## config.mk

```make
export PLATFORM = ihp-sg13g2
export DESIGN_NAME = psum_accumulator_flat
export DESIGN_NICKNAME = d
export VERILOG_FILES = /design/src/rtl/psum_pkg.sv /design/src/rtl/psum_if.sv /design/src/rtl/psum_sat_add.sv /design/src/rtl/psum_accumulator.sv /design/src/flat_wrapper.sv
export SDC_FILE = /design/constraint.sdc
export NUM_CORES = 1
export LEC_CHECK = 0
export BUFFER_PORTS_ARGS = -buffer_cell sg13g2_buf_2
export CORE_UTILIZATION = 55
export CTS_CLUSTER_SIZE = 7
export DETAILED_ROUTE_END_ITERATION = 10
export PLACE_DENSITY_LB_ADDON = 0.25
export SLEW_MARGIN = 15
export SYNTH_ARGS = -nofsm -noshare
export SYNTH_HDL_FRONTEND = slang
export SYNTH_SLANG_ARGS = --single-unit
```

## constraint.sdc

```tcl
create_clock -name clk -period 2.8 [get_ports clk]
set_input_delay 0 -clock clk [delete_from_list [all_inputs] [get_ports clk]]
set_output_delay 0 -clock clk [all_outputs]
set_load 0.02 [all_outputs]
```

## src/rtl/psum_pkg.sv

```systemverilog
// Shared types and width helpers for the partial-sum accumulator.
// Holds the FSM state encoding, default parameter values and the clamp limits.
// Used by psum_if, psum_sat_add and psum_accumulator.
package psum_pkg;

  typedef enum logic {
    IDLE  = 1'b0,
    ACCUM = 1'b1
  } state_t;

  // Upstream tree sums eight operands, adding three bits of growth.
  function automatic int in_width(input int width);
    return width + 3;
  endfunction

  // Beat counter width; MAX_LEN is a power of two and 0 encodes MAX_LEN.
  function automatic int len_width(input int max_len);
    return $clog2(max_len);
  endfunction

  // Largest representable two's complement value at acc_w bits.
  function automatic longint sat_max(input int acc_w);
    return (longint'(1) <<< (acc_w - 1)) - 1;
  endfunction

  // Smallest representable two's complement value at acc_w bits.
  function automatic longint sat_min(input int acc_w);
    return -(longint'(1) <<< (acc_w - 1));
  endfunction

  localparam int DEF_WIDTH   = 17;
  localparam int DEF_MAX_LEN = 64;
  localparam int DEF_ACC_W   = 26;
  localparam int DEF_IN_W    = in_width(DEF_WIDTH);
  localparam int DEF_LEN_W   = len_width(DEF_MAX_LEN);

endpackage

```

## src/rtl/psum_if.sv

```systemverilog
// Bundle of the accumulator's configuration, input-beat and result handshakes.
// master = upstream/downstream side (testbench or datapath glue), slave = accumulator.
// in_ready is driven combinationally by the slave and may depend on out_ready.
interface psum_if #(
  parameter int IN_W  = psum_pkg::DEF_IN_W,
  parameter int LEN_W = psum_pkg::DEF_LEN_W,
  parameter int ACC_W = psum_pkg::DEF_ACC_W
) ();

  logic [LEN_W-1:0]        cfg_len;
  logic                    flush;
  logic                    in_valid;
  logic                    in_ready;
  logic signed [IN_W-1:0]  in_sum;
  logic                    out_valid;
  logic                    out_ready;
  logic signed [ACC_W-1:0] out_acc;
  logic                    out_sat;

  modport master (
    output cfg_len, flush, in_valid, in_sum, out_ready,
    input  in_ready, out_valid, out_acc, out_sat
  );

  modport slave (
    input  cfg_len, flush, in_valid, in_sum, out_ready,
    output in_ready, out_valid, out_acc, out_sat
  );

endinterface

```

## src/rtl/psum_sat_add.sv

```systemverilog
// Combinational ACC_W signed adder; clamps and flags overflow when PSUM_SAT_EN is defined.
// Latency: zero cycles (pure combinational).
// Backpressure: none; without PSUM_SAT_EN the sum wraps and o_ovf stays 0.
module psum_sat_add
  import psum_pkg::*;
#(
  parameter int ACC_W = DEF_ACC_W
) (
  input  logic signed [ACC_W-1:0] i_a,
  input  logic signed [ACC_W-1:0] i_b,
  output logic signed [ACC_W-1:0] o_sum,
  output logic                    o_ovf
);

`ifdef PSUM_SAT_EN
  localparam logic signed [ACC_W:0] L_MAX = (ACC_W+1)'(sat_max(ACC_W));
  localparam logic signed [ACC_W:0] L_MIN = (ACC_W+1)'(sat_min(ACC_W));

  logic signed [ACC_W:0] w_wide;

  // one guard bit makes the sum exact, then clamp back into ACC_W range
  always_comb begin
    w_wide = (ACC_W+1)'(i_a) + (ACC_W+1)'(i_b);
    o_sum  = w_wide[ACC_W-1:0];
    o_ovf  = 1'b0;
    if (w_wide > L_MAX) begin
      o_sum = L_MAX[ACC_W-1:0];
      o_ovf = 1'b1;
    end else if (w_wide < L_MIN) begin
      o_sum = L_MIN[ACC_W-1:0];
      o_ovf = 1'b1;
    end
  end
`else
  // plain modular add; overflow is never reported
  always_comb begin
    o_sum = i_a + i_b;
    o_ovf = 1'b0;
  end
`endif

endmodule

```

## src/rtl/psum_accumulator.sv

```systemverilog
// Accumulates cfg_len adder-tree beats into one dot product (optional clamp: PSUM_SAT_EN).
// Latency: final beat accepted in cycle t -> out_valid/out_acc registered in cycle t+1.
// Backpressure: only the final beat stalls, when the result register is full and out_ready=0.
module psum_accumulator
  import psum_pkg::*;
#(
  parameter int WIDTH   = DEF_WIDTH,
  parameter int MAX_LEN = DEF_MAX_LEN,
  parameter int ACC_W   = DEF_ACC_W
) (
  input  logic   clk,
  input  logic   rst,
  psum_if.slave  bus
);

  localparam int IN_W  = in_width(WIDTH);
  localparam int LEN_W = len_width(MAX_LEN);

  if (ACC_W < IN_W) begin : g_bad_acc_w
    $error("psum_accumulator: ACC_W must be at least WIDTH+3");
  end

  state_t                  r_state;
  state_t                  w_state_nxt;
  logic [LEN_W-1:0]        r_cnt;
  logic [LEN_W-1:0]        r_len_q;
  logic signed [ACC_W-1:0] r_acc;
  logic                    r_sat;
  logic                    r_out_valid;
  logic signed [ACC_W-1:0] r_out_acc;
  logic                    r_out_sat;

  logic                    w_first;
  logic [LEN_W-1:0]        w_len_eff;
  logic                    w_final;
  logic                    w_stall;
  logic                    w_in_ready;
  logic                    w_accept;
  logic                    w_pop;
  logic signed [ACC_W-1:0] w_addend_a;
  logic signed [ACC_W-1:0] w_addend_b;
  logic signed [ACC_W-1:0] w_sum;
  logic                    w_ovf;
  logic                    w_sat_nxt;

  // FSM state register
  always_ff @(posedge clk or posedge rst) begin
    if (rst) r_state <= IDLE;
    else     r_state <= w_state_nxt;
  end

  // next state: flush or the final beat always returns to IDLE
  always_comb begin
    w_state_nxt = r_state;
    if (bus.flush)     w_state_nxt = IDLE;
    else if (w_accept) w_state_nxt = w_final ? IDLE : ACCUM;
  end

  // handshake decode; the length in force is cfg_len on the first beat, latched thereafter
  always_comb begin
    w_first    = (r_state == IDLE);
    w_len_eff  = w_first ? bus.cfg_len : r_len_q;
    // a latched length of 0 wraps to MAX_LEN-1 here, giving MAX_LEN beats
    w_final    = (r_cnt == w_len_eff - LEN_W'(1));
    w_stall    = w_final && r_out_valid && !bus.out_ready;
    w_in_ready = !bus.flush && !w_stall;
    w_accept   = bus.in_valid && w_in_ready;
    w_pop      = r_out_valid && bus.out_ready;
  end

  // first beat adds to zero so the previous dot product is discarded
  always_comb begin
    w_addend_a = w_first ? '0 : r_acc;
    w_addend_b = ACC_W'(bus.in_sum);
    w_sat_nxt  = w_ovf || (!w_first && r_sat);
  end

  psum_sat_add #(.ACC_W(ACC_W)) u_add (
    .i_a   (w_addend_a),
    .i_b   (w_addend_b),
    .o_sum (w_sum),
    .o_ovf (w_ovf)
  );

  // beat counter, latched length and running sum
  always_ff @(posedge clk or posedge rst) begin
    if (rst) begin
      r_cnt   <= '0;
      r_len_q <= '0;
      r_acc   <= '0;
      r_sat   <= 1'b0;
    end else if (bus.flush) begin
      r_cnt <= '0;
    end else if (w_accept) begin
      r_cnt <= w_final ? '0 : r_cnt + LEN_W'(1);
      if (w_first) r_len_q <= bus.cfg_len;
      r_acc <= w_sum;
      r_sat <= w_sat_nxt;
    end
  end

  // result register: a final beat reloads it even while the old result is being popped
  always_ff @(posedge clk or posedge rst) begin
    if (rst) begin
      r_out_valid <= 1'b0;
      r_out_acc   <= '0;
      r_out_sat   <= 1'b0;
    end else if (w_accept && w_final) begin
      r_out_valid <= 1'b1;
      r_out_acc   <= w_sum;
      r_out_sat   <= w_sat_nxt;
    end else if (w_pop) begin
      r_out_valid <= 1'b0;
    end
  end

  assign bus.in_ready  = w_in_ready;
  assign bus.out_valid = r_out_valid;
  assign bus.out_acc   = r_out_acc;
  assign bus.out_sat   = r_out_sat;

endmodule

```

## src/flat_wrapper.sv

```systemverilog
// flat-port wrapper written by rule: the top's interface ports become plain ports
module psum_accumulator_flat import psum_pkg::*;
#(
  parameter int WIDTH   = DEF_WIDTH,
  parameter int MAX_LEN = DEF_MAX_LEN,
  parameter int ACC_W   = DEF_ACC_W
)
  (clk, rst, bus_cfg_len, bus_flush, bus_in_valid, bus_in_sum, bus_out_ready, bus_in_ready, bus_out_valid, bus_out_acc, bus_out_sat);
  psum_if #(.IN_W((20)), .LEN_W((6)), .ACC_W(ACC_W)) bus_i ();
  input  logic clk;
  input  logic rst;
  input wire logic [$bits(bus_i.cfg_len)-1:0] bus_cfg_len;
  input wire logic [$bits(bus_i.flush)-1:0] bus_flush;
  input wire logic [$bits(bus_i.in_valid)-1:0] bus_in_valid;
  input wire logic [$bits(bus_i.in_sum)-1:0] bus_in_sum;
  input wire logic [$bits(bus_i.out_ready)-1:0] bus_out_ready;
  output wire logic [$bits(bus_i.in_ready)-1:0] bus_in_ready;
  output wire logic [$bits(bus_i.out_valid)-1:0] bus_out_valid;
  output wire logic [$bits(bus_i.out_acc)-1:0] bus_out_acc;
  output wire logic [$bits(bus_i.out_sat)-1:0] bus_out_sat;
  assign bus_i.cfg_len = bus_cfg_len;
  assign bus_i.flush = bus_flush;
  assign bus_i.in_valid = bus_in_valid;
  assign bus_i.in_sum = bus_in_sum;
  assign bus_i.out_ready = bus_out_ready;
  assign bus_in_ready = bus_i.in_ready;
  assign bus_out_valid = bus_i.out_valid;
  assign bus_out_acc = bus_i.out_acc;
  assign bus_out_sat = bus_i.out_sat;
  psum_accumulator #(.WIDTH(WIDTH), .MAX_LEN(MAX_LEN), .ACC_W(ACC_W)) u_core (.clk(clk), .rst(rst), .bus(bus_i));
endmodule
```

# Yosys cells after proc, flatten, opt, wreduce, memory -nomap -nowiden
# Index checks and enable logic that the tools add are counted.
# op_classes
add_sub_neg,3
mul,0
n_div,0
magnitude_cmp,0
eq_ne,1
n_shift,0
n_mux,10
n_bitwise,1
reduce_logical,13
# op_table
operator,n
$add 26x20->26,1
$mux 26,1
$mux 6,4
$logic_and 1x1->1,7
$add 6x1->6 const B,1
$eq 6x6->1,1
$sub 6x1->6 const B,1
$mux 1,5
$reduce_bool 2->1,2
$logic_not 1->1,3
$reduce_and 2->1,1
$not 1->1,1
# totals
register_bits,68
latchBits,0
ram_bits,0
rom_bits,0
inputBits,31
output_inout_bits,29
wordCells,36
mem_count,0

# Longest topological paths before layout
# Gate-level depths: netlist of the first run.
# depth
word_depth,10
mapped_depth,14
mapped_depth_nobuf,9

# Hierarchy
# Synthesis of the first run repeated with hierarchy kept, for this count alone.
# hier_totals
hier_cells,481
area_unflattened_um2,8082.7
# by_module_without_submodules
module,n_inst,cells_per_inst,area_per_inst_um2,seq_area_each_um2
psum_accumulator,1,260,5762.3,3331.2
psum_sat_add,1,221,2320.4,0.0

# Least setup slack after synthesis of the first run
# OpenSTA, ideal clock, no wires.
# synth_path
path_kind,reg-to-reg
startpoint,register u_core.r_acc[0]
endpoint,register u_core.r_acc[23]
setup_ps,121
arrival_ps,1660
required_time_ps,2679
path_slack_ps,1019
stages_incl_launch_ff,12
n_path_buf,2
period_less_slack_ps,1781
path_cell_list,dfrbpq_1 a22oi_1 o21ai_1 buf_2 nand4_1 a221oi_1 o21ai_1 and4_1 buf_8 mux2_2 mux2_1 or3_1
# synth_via
elab_chain_len,2
# synth_lines
element,line,rtl
start: declaration,psum_accumulator.sv:27,logic signed [ACC_W-1:0] r_acc;
start signal: assignment,psum_accumulator.sv:97,r_acc <= w_sum;
$mux 26,psum_accumulator.sv:73,w_addend_a = w_first ? '0 : r_acc;
$add 26x20->26,psum_sat_add.sv:37,o_sum = i_a + i_b;
# Every way passes these cells.
# A chain may end at the register's enable or synchronous reset.

# Worst setup path in the final report of the first run
# layout_path
startpoint,register u_core.r_state
endpoint,register u_core.r_cnt[2]
# layout_via
elab_chain_len,9
elab_cells_between_ends,12
cone_classes,1 x add/sub; 1 x eq/ne; 4 x mux; 6 x reduce/logical
# layout_lines
element,line,rtl
start: declaration,psum_accumulator.sv:23,state_t r_state;
start signal: assignment,psum_accumulator.sv:49,else r_state <= w_state_nxt;
$mux 6 (*),n/a,
$sub 6x1->6 (*),psum_accumulator.sv:64,w_final = (r_cnt == w_len_eff - LEN_W'(1));
$eq 6x6->1 (*),psum_accumulator.sv:64,
$logic_and 1x1->1 (2 in a row),psum_accumulator.sv:65,w_stall = w_final && r_out_valid && !bus.out_ready;
$logic_not 1->1,psum_accumulator.sv:66,w_in_ready = !bus.flush && !w_stall;
$logic_and 1x1->1,psum_accumulator.sv:66,
$logic_and 1x1->1,psum_accumulator.sv:67,w_accept = bus.in_valid && w_in_ready;
$reduce_bool 2->1 (no line),n/a,
end signal: assignment,psum_accumulator.sv:95,r_cnt <= w_final ? '0 : r_cnt + LEN_W'(1);
end: declaration,psum_accumulator.sv:25,logic [LEN_W-1:0] r_cnt;
# Every way passes the cells marked *; elsewhere a longest branch is shown, timed or not. The select of a mux whose other input is x is not followed.

==> metrics.csv, run 1 <==
stage;metric;value;unit
sta;setup TNS;0;ns
final_layout;# fillers;956;
floorplanning;# Taps;0;
sta;Max-slew headroom;84.4;%
logic_synthesis;top cell type's share of synthesized area;32.8;%
floorplanning;Rows;35;
logic_synthesis;simple-gate area share of the yosys netlist;26.1;%
logic_synthesis;Synth Net Count;772;
sta;Final Max Tran Viols;0;
worst_hold_path;class of the worst hold path;input pin to flop;
outcome;failing checks;fanout limit;
final_layout;Synth-to-Final Area Change;9.01;%
grt;vias in the first global route;5487;
drt;via/cell ratio;6.65;
logic_synthesis;xor/xnor share of the synthesized area;5.86;%
pwr;Static Leakage;488;nW
logic_synthesis;syn avg cell area;13.7;sq um
cts;clk slew on worst S/H paths;0.04;ns
logic_synthesis;mapped cell area;10100;sq um
logic_synthesis;Compound-Gate Fraction of Synth Area;19.3;%
cts;Post-CTS Resized;0;
final_layout;n_diodes;0;
final_layout;final net count;857;
final_layout;Cell Count, Final, Fillers Out;836;
logic_synthesis;most common library cells after synthesis;o21ai_1, nand2_1, dfrbpq_1;
floorplanning;chip width;171;microns
cts;Setup Buffers After CTS;0;
logic_synthesis;top post-synthesis cells by area;dfrbpq_1, o21ai_1, mux2_1;
drt;post-route antenna net violation count;0;
sta;Final Hold Vio Count;0;
drt;routed wl Metal4;1030;microns
pwr;Pwr Density;357;nW/um^2
sta;fin crit share;84.6;%
setup_path;worst setup path startpoint;u_core.r_state$_DFFE_PP0P_;
drt;# DRC;0;
grt;initial antenna violation count;0;
logic_synthesis;cell count after synthesis;741;
setup_path;CP endpoint kind;flop;
drt;WL/cell;24.9;microns
setup_path;flop2flop setup slack;0.43;ns
drt;vias;5556;
run;max_cap viols;0;
cts;TritonCTS Buffers;17;
cts;clk root buf;buf_4;
worst_hold_path;hold path start;bus_in_sum[5];
drt;Pre-antenna DRT Iters;5;
place;hpwl dp;16200;microns
place;Port Buffers;59;
sta;RSZ-0062 raised after global routing;false;
setup_path;r2r startpoint;u_core.r_state$_DFFE_PP0P_;
drt;DRT iter0 DRCs;416;
logic_synthesis;largest family of logic cells by synthesized area;simple AND/OR/NAND/NOR gates;
drt;WL Metal2;10700;microns
setup_path;Worst EP arrival;2.58;ns
cts;worst-skew pair later-pin latency;0.33;ns
logic_synthesis;register area share after synthesis;32.8;%
drt;WL final;20800;microns
sta;Max Freq;422;MHz
place;GP Congestion;0.492;
sta;Setup-failing EPs final;0;
grt;GRT overflow;0;
cts;CTS Buffer Depth;2;
sta;Final min period;2.37;ns
pwr;maximum vdd drop;12.2;mV
drt;routed wl Metal3;9130;microns
cts;CTS H-tree lvls;4;
logic_synthesis;Seq cells post-synth;68;
floorplanning;Core Area;17900;sq um
sta;max-fanout violation count;1;
grt;largest net degree at the start of global routing;17;
sta;Layout Skew;0.00795;ns
place;placed insts;794;
logic_synthesis;top_reg_cell synth;dfrbpq_1;
logic_synthesis;biggest area consumer among synthesized cells;dfrbpq_1;
cts;CTS Sinks;68;
logic_synthesis;mux contribution to synthesized area;6.83;%
grt;first-pass GRT wire length;33900;microns
floorplanning;starting density of the core;56.7;%
floorplanning;Die Y;171;microns
logic_synthesis;most common cell in the netlist;o21ai_1;
cts;CTS tree;built;
outcome;status;complete, but fails checks;
setup_path;crit-path max FO;7;
floorplanning;io pins;60;
sta;worst slew pin tran;0.391;ns
logic_synthesis;Yosys cell types;34;
grt;Global Route Usage Sum;9.80;%
logic_synthesis;Ys Warns;1;
final_layout;share of cells above drive strength 1;9.69;%
setup_path;critical path required time;3.01;ns
pwr;total power;3.95;mW
setup_path;CP startpoint kind;flop;
setup_path;CP Class;flop to flop;
floorplanning;Die Area;29200;sq um
[cell families (layout without fill, tap and decap cells)]
logic type,after synthesis,count (layout)
flip-flops,68,68
XOR/XNOR,41,41
multiplexers,38,38
AND/OR/NAND/NOR,297,297
buffers and inverters,100,195
AO/OA/AOI/OAI,197,197
[metrics by stage]
step           worst slack (ns)  instance area [sq um]  hold WS, ns  util (%)
2_1_floorplan              1.02                  10100       0.0527         -
3_3_place_gp              0.569                  10400        0.143      58.0
3_5_place_dp              0.468                  10400        0.142      58.0
4_1_cts                   0.465                  11100      0.00819      61.8
5_1_grt                   0.180                  11100       0.0217      61.8
6_report                  0.430                  11100       0.0205      61.8
[report_power, final]
part / internal [mW] / switching (mW)
logic: 0.570 / 0.752
registers: 1.70 / 0.182
clock network: 0.443 / 0.302
[layout by cell type (no fill, tap or decap)]
cell	netlist	routed
o21ai_1	89	89
nand2_1	70	70
dfrbpq_1	68	68
buf_1	48	66
buf_2	9	59
nor2_1	56	56
a21oi_1	56	56
inv_1	28	40
mux2_1	36	36
and2_1	33	33
nand3_1	31	31
xnor2_1	24	24
a21o_1	21	21
a22oi_1	20	20
nor2b_1	19	19
xor2_1	17	17
nor3_1	16	16
buf_8	10	16
dlygate4sd3_1	0	13
nand4_1	12	12
a221oi_1	10	10
nand2b_1	10	10
nor4_1	9	9
and3_1	9	9
nand3b_1	8	8
or2_1	8	8
or4_1	7	7
or3_1	5	5
and4_1	2	2
mux2_2	2	2
nor4_2	1	1
or2_2	1	1
a21oi_2	1	1
buf_4	4	1
[worst paths after layout]
| check | depth (start not counted) | to |
|---|---|---|
| worst max-delay path | 12 | u_core.r_cnt[2]$_DFFE_PP0P_ |
| worst min-delay path | 3 | u_core.r_acc[5]$_DFFE_PP0P_ |
| worst max register to register | 12 | u_core.r_cnt[2]$_DFFE_PP0P_ |
| worst min register to register | 1 | u_core.r_sat$_DFFE_PP0P_ |
| max in group asynchronous | 6 | u_core.r_len_q[4]$_DFFE_PP0P_ |
| min in group asynchronous | 3 | u_core.bus.out_acc[24]$_DFFE_PP0P_ |
[critical path: stages, from the launching register on]
cell           delay (ns)
dfrbpq_1             0.22
buf_1                0.20
mux2_1               0.27
nor2_1               0.14
and3_1               0.15
o21ai_1              0.06
a221oi_1             0.30
buf_1                0.20
nand2b_1             0.12
nor2b_1              0.04
o21ai_1              0.08
a21oi_1              0.08
dlygate4sd3_1        0.39
[flip-flops by register name, indices dropped and copies added, names as in the netlist]
register,count
u_core.bus.out_acc,26
u_core.r_acc,26
u_core.r_cnt,6
u_core.r_len_q,6
u_core.bus.out_sat,1
u_core.bus.out_valid,1
u_core.r_sat,1
u_core.r_state,1
[cell type report]
cell class | count | area, sq um | share of cell area, %
sequential | 68 | 3330 | 30.1
inverter | 28 | 152 | 1.38
multi-input combinational | 573 | 5890 | 53.3
clock inverter | 12 | 65.3 | 0.590
timing repair buffer | 138 | 1230 | 11.1
clock buffer | 17 | 392 | 3.54
[per-layer routing]
metal | track usage, % | up-vias
Metal3 | 14.9 | 197
Metal5 | 0 | -
Metal2 | 24.9 | 2563
Metal1 | - | 2794
Metal4 | 0.547 | 2
[repair_timing]
| item | CTS | global route |
|---|---|---|
| setup endpoints to repair | 0 | 0 |
| hold buffers | 13 | 0 |
| endpoints found under the hold margin | 19 | 0 |
Power figures use the tool's default switching activity.
==> run 2: changes to the inputs <==
==> constraint.sdc (replaced) <==
create_clock -name clk -period 2 [get_ports clk]
set_input_delay 0 -clock clk [delete_from_list [all_inputs] [get_ports clk]]
set_output_delay 0 -clock clk [all_outputs]
set_load 0.02 [all_outputs]
==> metrics.csv, run 2 (synthesis results as in run 1) <==
stage;metric;value;unit
place;hpwl dp;16400;microns
worst_hold_path;Hold EP;u_core.r_acc[5]$_DFFE_PP0P_;
sta;RSZ-0062 raised after global routing;true;
pwr;Switching Share;31.2;%
final_layout;fin util;64.4;%
floorplanning;io pins;60;
drt;WL/cell;24.3;microns
setup_path;CP endpoint kind;flop;
setup_path;crit-path max cell delay;0.22;ns
place;GP Congestion;0.485;
grt;GRT overflow;0;
worst_hold_path;class of the worst hold path;input pin to flop;
setup_path;crit-path max FO;8;
worst_hold_path;hold path start;bus_in_sum[5];
drt;DRT iter0 DRCs;374;
pwr;Flop pwr share;47.2;%
drt;Pre-antenna DRT Iters;4;
pwr;Pwr Density;486;nW/um^2
final_layout;fin area;11500;sq um
cts;CTS tree;built;
setup_path;R2R Path End;u_core.bus.out_acc[4]$_DFFE_PP0P_;
setup_path;flop2flop setup slack;0.13;ns
pwr;maximum vdd drop;7.93;mV
setup_path;R2R depth;12;
sta;setup TNS;0;ns
worst_hold_path;hold depth;3;
sta;WHS;0.0183;ns
drt;# DRC;0;
place;Port Buffers;59;
place;dpl ws;-0.0196;ns
floorplanning;Die Area;29200;sq um
floorplanning;Rows;35;
setup_path;CP cell instances;buf_8 -> mux2_2 -> xnor2_1 -> and3_1 -> o21ai_1 -> a221oi_1 -> buf_2 -> nand2_2 -> buf_8 -> buf_4 -> buf_1 -> o21ai_1;
grt;vias in the first global route;5518;
setup_path;Worst EP arrival;2.07;ns
pwr;Logic pwr share;34.2;%
pwr;total power;5.61;mW
sta;Final Max Tran Viols;0;
sta;Final Hold Vio Count;0;
drt;post-route antenna net violation count;0;
setup_path;CP top delay family;buffers and inverters;
sta;Max Freq;534;MHz
setup_path;CP Buf/Inv Count;5;
final_layout;commonest cells after routing, fill and taps aside;o21ai_1, buf_1, buf_2, nand2_1, dfrbpq_1;
grt;initial antenna violation count;0;
sta;Setup-failing EPs final;0;
final_layout;Synth-to-Final Area Change;13.7;%
final_layout;final net count;895;
pwr;Int Power;3.86;mW
grt;largest net degree at the start of global routing;17;
cts;TritonCTS Buffers;17;
floorplanning;Die Y;171;microns
setup_path;critical path required time;2.20;ns
final_layout;share of cells above drive strength 1;13.7;%
cts;CTS H-tree lvls;4;
final_layout;n_diodes;0;
floorplanning;Core Area;17900;sq um
outcome;status;complete, but fails checks;
setup_path;CP startpoint kind;flop;
sta;setup ws final;0.129;ns
drt;via/cell ratio;6.47;
drt;vias;5651;
place;placed insts;819;
cts;clk slew on worst S/H paths;0.04;ns
grt;Global Route Usage Sum;10.0;%
cts;clk root buf;buf_4;
sta;Layout Skew;0.0115;ns
drt;WL final;21200;microns
sta;Final min period;1.87;ns
pwr;Clock power frac;18.6;%
cts;CTS Buffer Depth;2;
cts;CTS Sinks;68;
outcome;failing checks;fanout limit;
sta;Max-slew headroom;86.1;%
floorplanning;# Taps;0;
final_layout;Cell Count, Final, Fillers Out;874;
floorplanning;chip width;171;microns
final_layout;# fillers;943;
final_layout;commonest non-fill, non-tap cell in the layout;o21ai_1;
pwr;Static Leakage;464;nW
cts;worst-skew pair later-pin latency;0.33;ns
run;max_cap viols;0;
setup_path;r2r startpoint;u_core.r_state$_DFFE_PP0P_;
sta;worst slew pin tran;0.348;ns
setup_path;CP max-delay cell;dfrbpq_2;
setup_path;CP Class;flop to flop;
sta;max-fanout violation count;1;
place;Placed Area;10600;sq um
sta;fin crit share;93.6;%
grt;first-pass GRT wire length;34500;microns
floorplanning;starting density of the core;56.7;%
pwr;NetSw;1.75;mW
==> run 2: worst min-delay path, delay by kind of cell <==
kind                   cells  cell delay (ns)
XOR/XNOR                   1             0.12
AO/OA/AOI/OAI              1             0.08
buffers and inverters      1             0.08
==> run 2: how the worst max path moves through the flow <==
stage / from / to / slack [ns] / cells past startpoint
2_1_floorplan: u_core.r_acc[0]$_DFFE_PP0P_ / u_core.r_acc[23]$_DFFE_PP0P_ / 0.22 / 11
4_1_cts: u_core.r_state$_DFFE_PP0P_ / u_core.r_acc[24]$_DFFE_PP0P_ / 0.001 / 12
6_report: u_core.r_state$_DFFE_PP0P_ / u_core.bus.out_acc[4]$_DFFE_PP0P_ / 0.13 / 12
3_5_place_dp: u_core.r_state$_DFFE_PP0P_ / u_core.bus.out_acc[12]$_DFFE_PP0P_ / -0.02 / 13
5_1_grt: u_core.r_state$_DFFE_PP0P_ / u_core.r_acc[24]$_DFFE_PP0P_ / -0.02 / 12
3_3_place_gp: u_core.r_state$_DFFE_PP0P_ / u_core.r_acc[25]$_DFFE_PP0P_ / 0.1 / 10
==> run 2: repair_timing <==
action | CTS | global route
endpoints found under the hold margin | 14 | 4
setup buffers | 2 | 12
hold buffers | 11 | 2
resized for setup | 4 | 23
pin swaps | 2 | 13
setup endpoints to repair | 16 | 53
==> run 2: per-layer routing <==
metal   wire (microns)  part of all wire, %  GRT usage, %
Metal3            9040                   43          15.1
Metal4            1070                  5.0         0.422
Metal5               7                0.033             0
Metal2           11100                   52          25.8
==> run 2: area by class of cell <==
cell class	count	area, sq um	area share [%]
inverters	28	154	1.34
clock buffers	17	392	3.40
repair buffers	176	1630	14.2
clock inverters	12	65.3	0.566
flip-flops and latches	68	3330	28.9
multi-input cells	573	5960	51.6
==> run 2: power groups by stage <==
stage	Combinational, mW	Sequential (mW)	Clock, mW
2_1_floorplan	1.43	2.60	0
3_3_place_gp	1.77	2.64	0
3_5_place_dp	1.83	2.65	0
4_1_cts	1.86	2.64	1.05
5_1_grt	2.11	2.69	1.13
6_report	1.92	2.64	1.04
==> run 3: changes to the inputs <==
--- a/config.mk
+++ b/config.mk
@@ -5,8 +5,9 @@
 export SDC_FILE = /design/constraint.sdc
 export NUM_CORES = 1
 export LEC_CHECK = 0
+export ABC_AREA = 1
 export BUFFER_PORTS_ARGS = -buffer_cell sg13g2_buf_2
-export CORE_UTILIZATION = 55
+export CORE_UTILIZATION = 53
 export CTS_CLUSTER_SIZE = 7
 export DETAILED_ROUTE_END_ITERATION = 10
 export PLACE_DENSITY_LB_ADDON = 0.25
==> metrics.csv, run 3 <==
stage;metric;value;unit
setup_path;Worst EP arrival;2.67;ns
pwr;Pwr Density;479;nW/um^2
setup_path;R2R depth;28;
sta;Final min period;2.45;ns
final_layout;# fillers;608;
logic_synthesis;top_reg_cell synth;dfrbpq_1;
cts;clk root buf;buf_4;
floorplanning;starting density of the core;55.6;%
setup_path;r2r startpoint;u_core.r_state$_DFFE_PP0P_;
drt;routed wl Metal4;1220;microns
logic_synthesis;cell count after synthesis;522;
sta;fin crit share;123;%
drt;via/cell ratio;5.62;
logic_synthesis;syn avg cell area;14.3;sq um
drt;WL/cell;22.3;microns
logic_synthesis;Seq cells post-synth;68;
final_layout;fin util;74.6;%
setup_path;critical path required time;2.22;ns
cts;worst-skew pair later-pin latency;0.34;ns
place;GP Congestion;0.502;
run;max_cap viols;0;
logic_synthesis;register area share after synthesis;44.7;%
setup_path;flop2flop setup slack;-0.45;ns
cts;CTS H-tree lvls;4;
grt;first-pass GRT wire length;29300;microns
logic_synthesis;Compound-Gate Fraction of Synth Area;11.2;%
final_layout;share of cells above drive strength 1;22.5;%
logic_synthesis;xor/xnor share of the synthesized area;6.04;%
drt;post-route antenna net violation count;0;
logic_synthesis;mapped cell area;7450;sq um
grt;GRT overflow;0;
drt;Pre-antenna DRT Iters;4;
final_layout;fin area;9980;sq um
cts;TritonCTS Buffers;17;
floorplanning;# Taps;0;
pwr;Static Leakage;288;nW
setup_path;CP max-delay cell;dfrbpq_2;
sta;Max Freq;408;MHz
sta;setup ws final;-0.454;ns
final_layout;n_diodes;0;
cts;CTS Sinks;68;
setup_path;CP dominant cell by count;nand2_2;
logic_synthesis;largest family of logic cells by synthesized area;simple AND/OR/NAND/NOR gates;
sta;setup TNS;-6.53;ns
place;Placed Area;8770;sq um
setup_path;CP endpoint kind;flop;
logic_synthesis;Synth Net Count;553;
drt;DRT iter0 DRCs;296;
floorplanning;io pins;60;
final_layout;Synth-to-Final Area Change;34.1;%
grt;initial antenna violation count;0;
outcome;failing checks;fanout limit, setup timing;
final_layout;final net count;793;
sta;Max-slew headroom;90.1;%
floorplanning;Rows;30;
sta;Final Hold Vio Count;0;
logic_synthesis;simple-gate area share of the yosys netlist;26.6;%
floorplanning;Core Area;13400;sq um
logic_synthesis;biggest area consumer among synthesized cells;dfrbpq_1;
setup_path;crit-path max FO;5;
cts;CTS Buffer Depth;2;
sta;worst slew pin tran;0.248;ns
final_layout;commonest non-fill, non-tap cell in the layout;buf_1;
floorplanning;Die Y;154;microns
drt;WL final;17200;microns
floorplanning;Die Area;23600;sq um
final_layout;Cell Count, Final, Fillers Out;772;
sta;RSZ-0062 raised after global routing;true;
logic_synthesis;top post-synthesis cells by area;dfrbpq_1, nand2_1, o21ai_1;
sta;max-fanout violation count;1;
setup_path;CP startpoint kind;flop;
worst_hold_path;class of the worst hold path;input pin to async pin;
setup_path;crit-path max cell delay;0.21;ns
logic_synthesis;mux contribution to synthesized area;3.41;%
drt;WL Metal2;9360;microns
cts;clk slew on worst S/H paths;0.04;ns
sta;Layout Skew;0.00449;ns
logic_synthesis;Yosys cell types;29;
drt;vias;4340;
sta;Setup-failing EPs final;37;
final_layout;commonest cells after routing, fill and taps aside;buf_1, inv_1, buf_2, nand2_1, dfrbpq_1;
floorplanning;chip width;154;microns
outcome;status;complete, but fails checks;
grt;vias in the first global route;4602;
place;hpwl dp;11000;microns
cts;CTS tree;built;
grt;largest net degree at the start of global routing;17;
sta;Final Max Tran Viols;0;
setup_path;R2R Path End;u_core.r_acc[25]$_DFFE_PP0P_;
logic_synthesis;top cell type's share of synthesized area;44.7;%
pwr;maximum vdd drop;6.38;mV
place;placed insts;676;
setup_path;CP Class;flop to flop;
logic_synthesis;most common library cells after synthesis;nand2_1, inv_1, dfrbpq_1;
drt;routed wl Metal3;6630;microns
logic_synthesis;most common cell in the netlist;nand2_1;
place;Port Buffers;59;
drt;# DRC;0;
logic_synthesis;Ys Warns;1;
grt;Global Route Usage Sum;11.0;%
[run 3: worst max-delay path by stage]
stage,start,end,slack [ns],depth (start not counted)
6_report,u_core.r_state$_DFFE_PP0P_,u_core.r_acc[25]$_DFFE_PP0P_,-0.45,28
3_3_place_gp,u_core.r_state$_DFFE_PP0P_,u_core.bus.out_acc[24]$_DFFE_PP0P_,-0.15,25
4_1_cts,u_core.r_acc[0]$_DFFE_PP0P_,u_core.bus.out_acc[24]$_DFFE_PP0P_,-0.19,25
3_5_place_dp,u_core.r_state$_DFFE_PP0P_,u_core.r_acc[25]$_DFFE_PP0P_,-0.26,30
5_1_grt,u_core.r_state$_DFFE_PP0P_,u_core.r_acc[25]$_DFFE_PP0P_,-0.69,28
2_1_floorplan,u_core.r_state$_DFFE_PP0P_,u_core.bus.out_acc[24]$_DFFE_PP0P_,-0.11,26
[run 3: critical path, delay by kind of cell, from the launching register on]
family | cells | cell delay, ns
AND/OR/NAND/NOR | 27 | 1.96
flip-flops | 1 | 0.21
AO/OA/AOI/OAI | 1 | 0.18
[run 3: power by group]
group / total, mW / switching, mW / internal [mW]
logic: 1.27 / 0.704 / 0.567
registers: 2.47 / 0.143 / 2.32
clock network: 1.05 / 0.428 / 0.622
[run 3: stage by stage]
stage / total power [mW] / worst slack (ns) / hold slack (ns)
2_1_floorplan: 3.16 / -0.108 / 0.123
3_3_place_gp: 3.53 / -0.150 / 0.206
3_5_place_dp: 3.57 / -0.262 / 0.221
4_1_cts: 4.74 / -0.189 / 0.0132
5_1_grt: 5.04 / -0.693 / 0.00322
6_report: 4.79 / -0.454 / 0.0223
[run 3: repair_timing]
action | in CTS | in global routing
pin swaps | 9 | 14
setup endpoints to repair | 69 | 69
endpoints found under the hold margin | 13 | 0
hold buffers | 7 | 0
setup buffers | 111 | 13
gates resized for setup | 22 | 30
[run 3: cell type report]
cell class / count / area, sq um / area share (%)
inverters: 72 / 414 / 4.14
flip-flops and latches: 68 / 3330 / 33.4
clock inverters: 12 / 65.3 / 0.654
repair buffers: 239 / 2180 / 21.8
clock buffers: 17 / 392 / 3.93
multi-input cells: 364 / 3600 / 36.1
[run 3: logic make-up (layout without fill, tap and decap cells)]
family                 count (synthesis)  in the layout
AO/OA/AOI/OAI                         89             89
XOR/XNOR                              31             31
AND/OR/NAND/NOR                      230            230
multiplexers                          14             14
flip-flops                            68             68
buffers and inverters                 90            340
[run 3: routing by layer]
layer / part of all wire (%) / global-route usage, % / vias up
Metal3: 39 / 14.6 / 163
Metal4: 7.1 / 2.11 / 0
Metal5: 0 / 0 / -
Metal2: 54 / 29.2 / 1966
Metal1: - / - / 2211
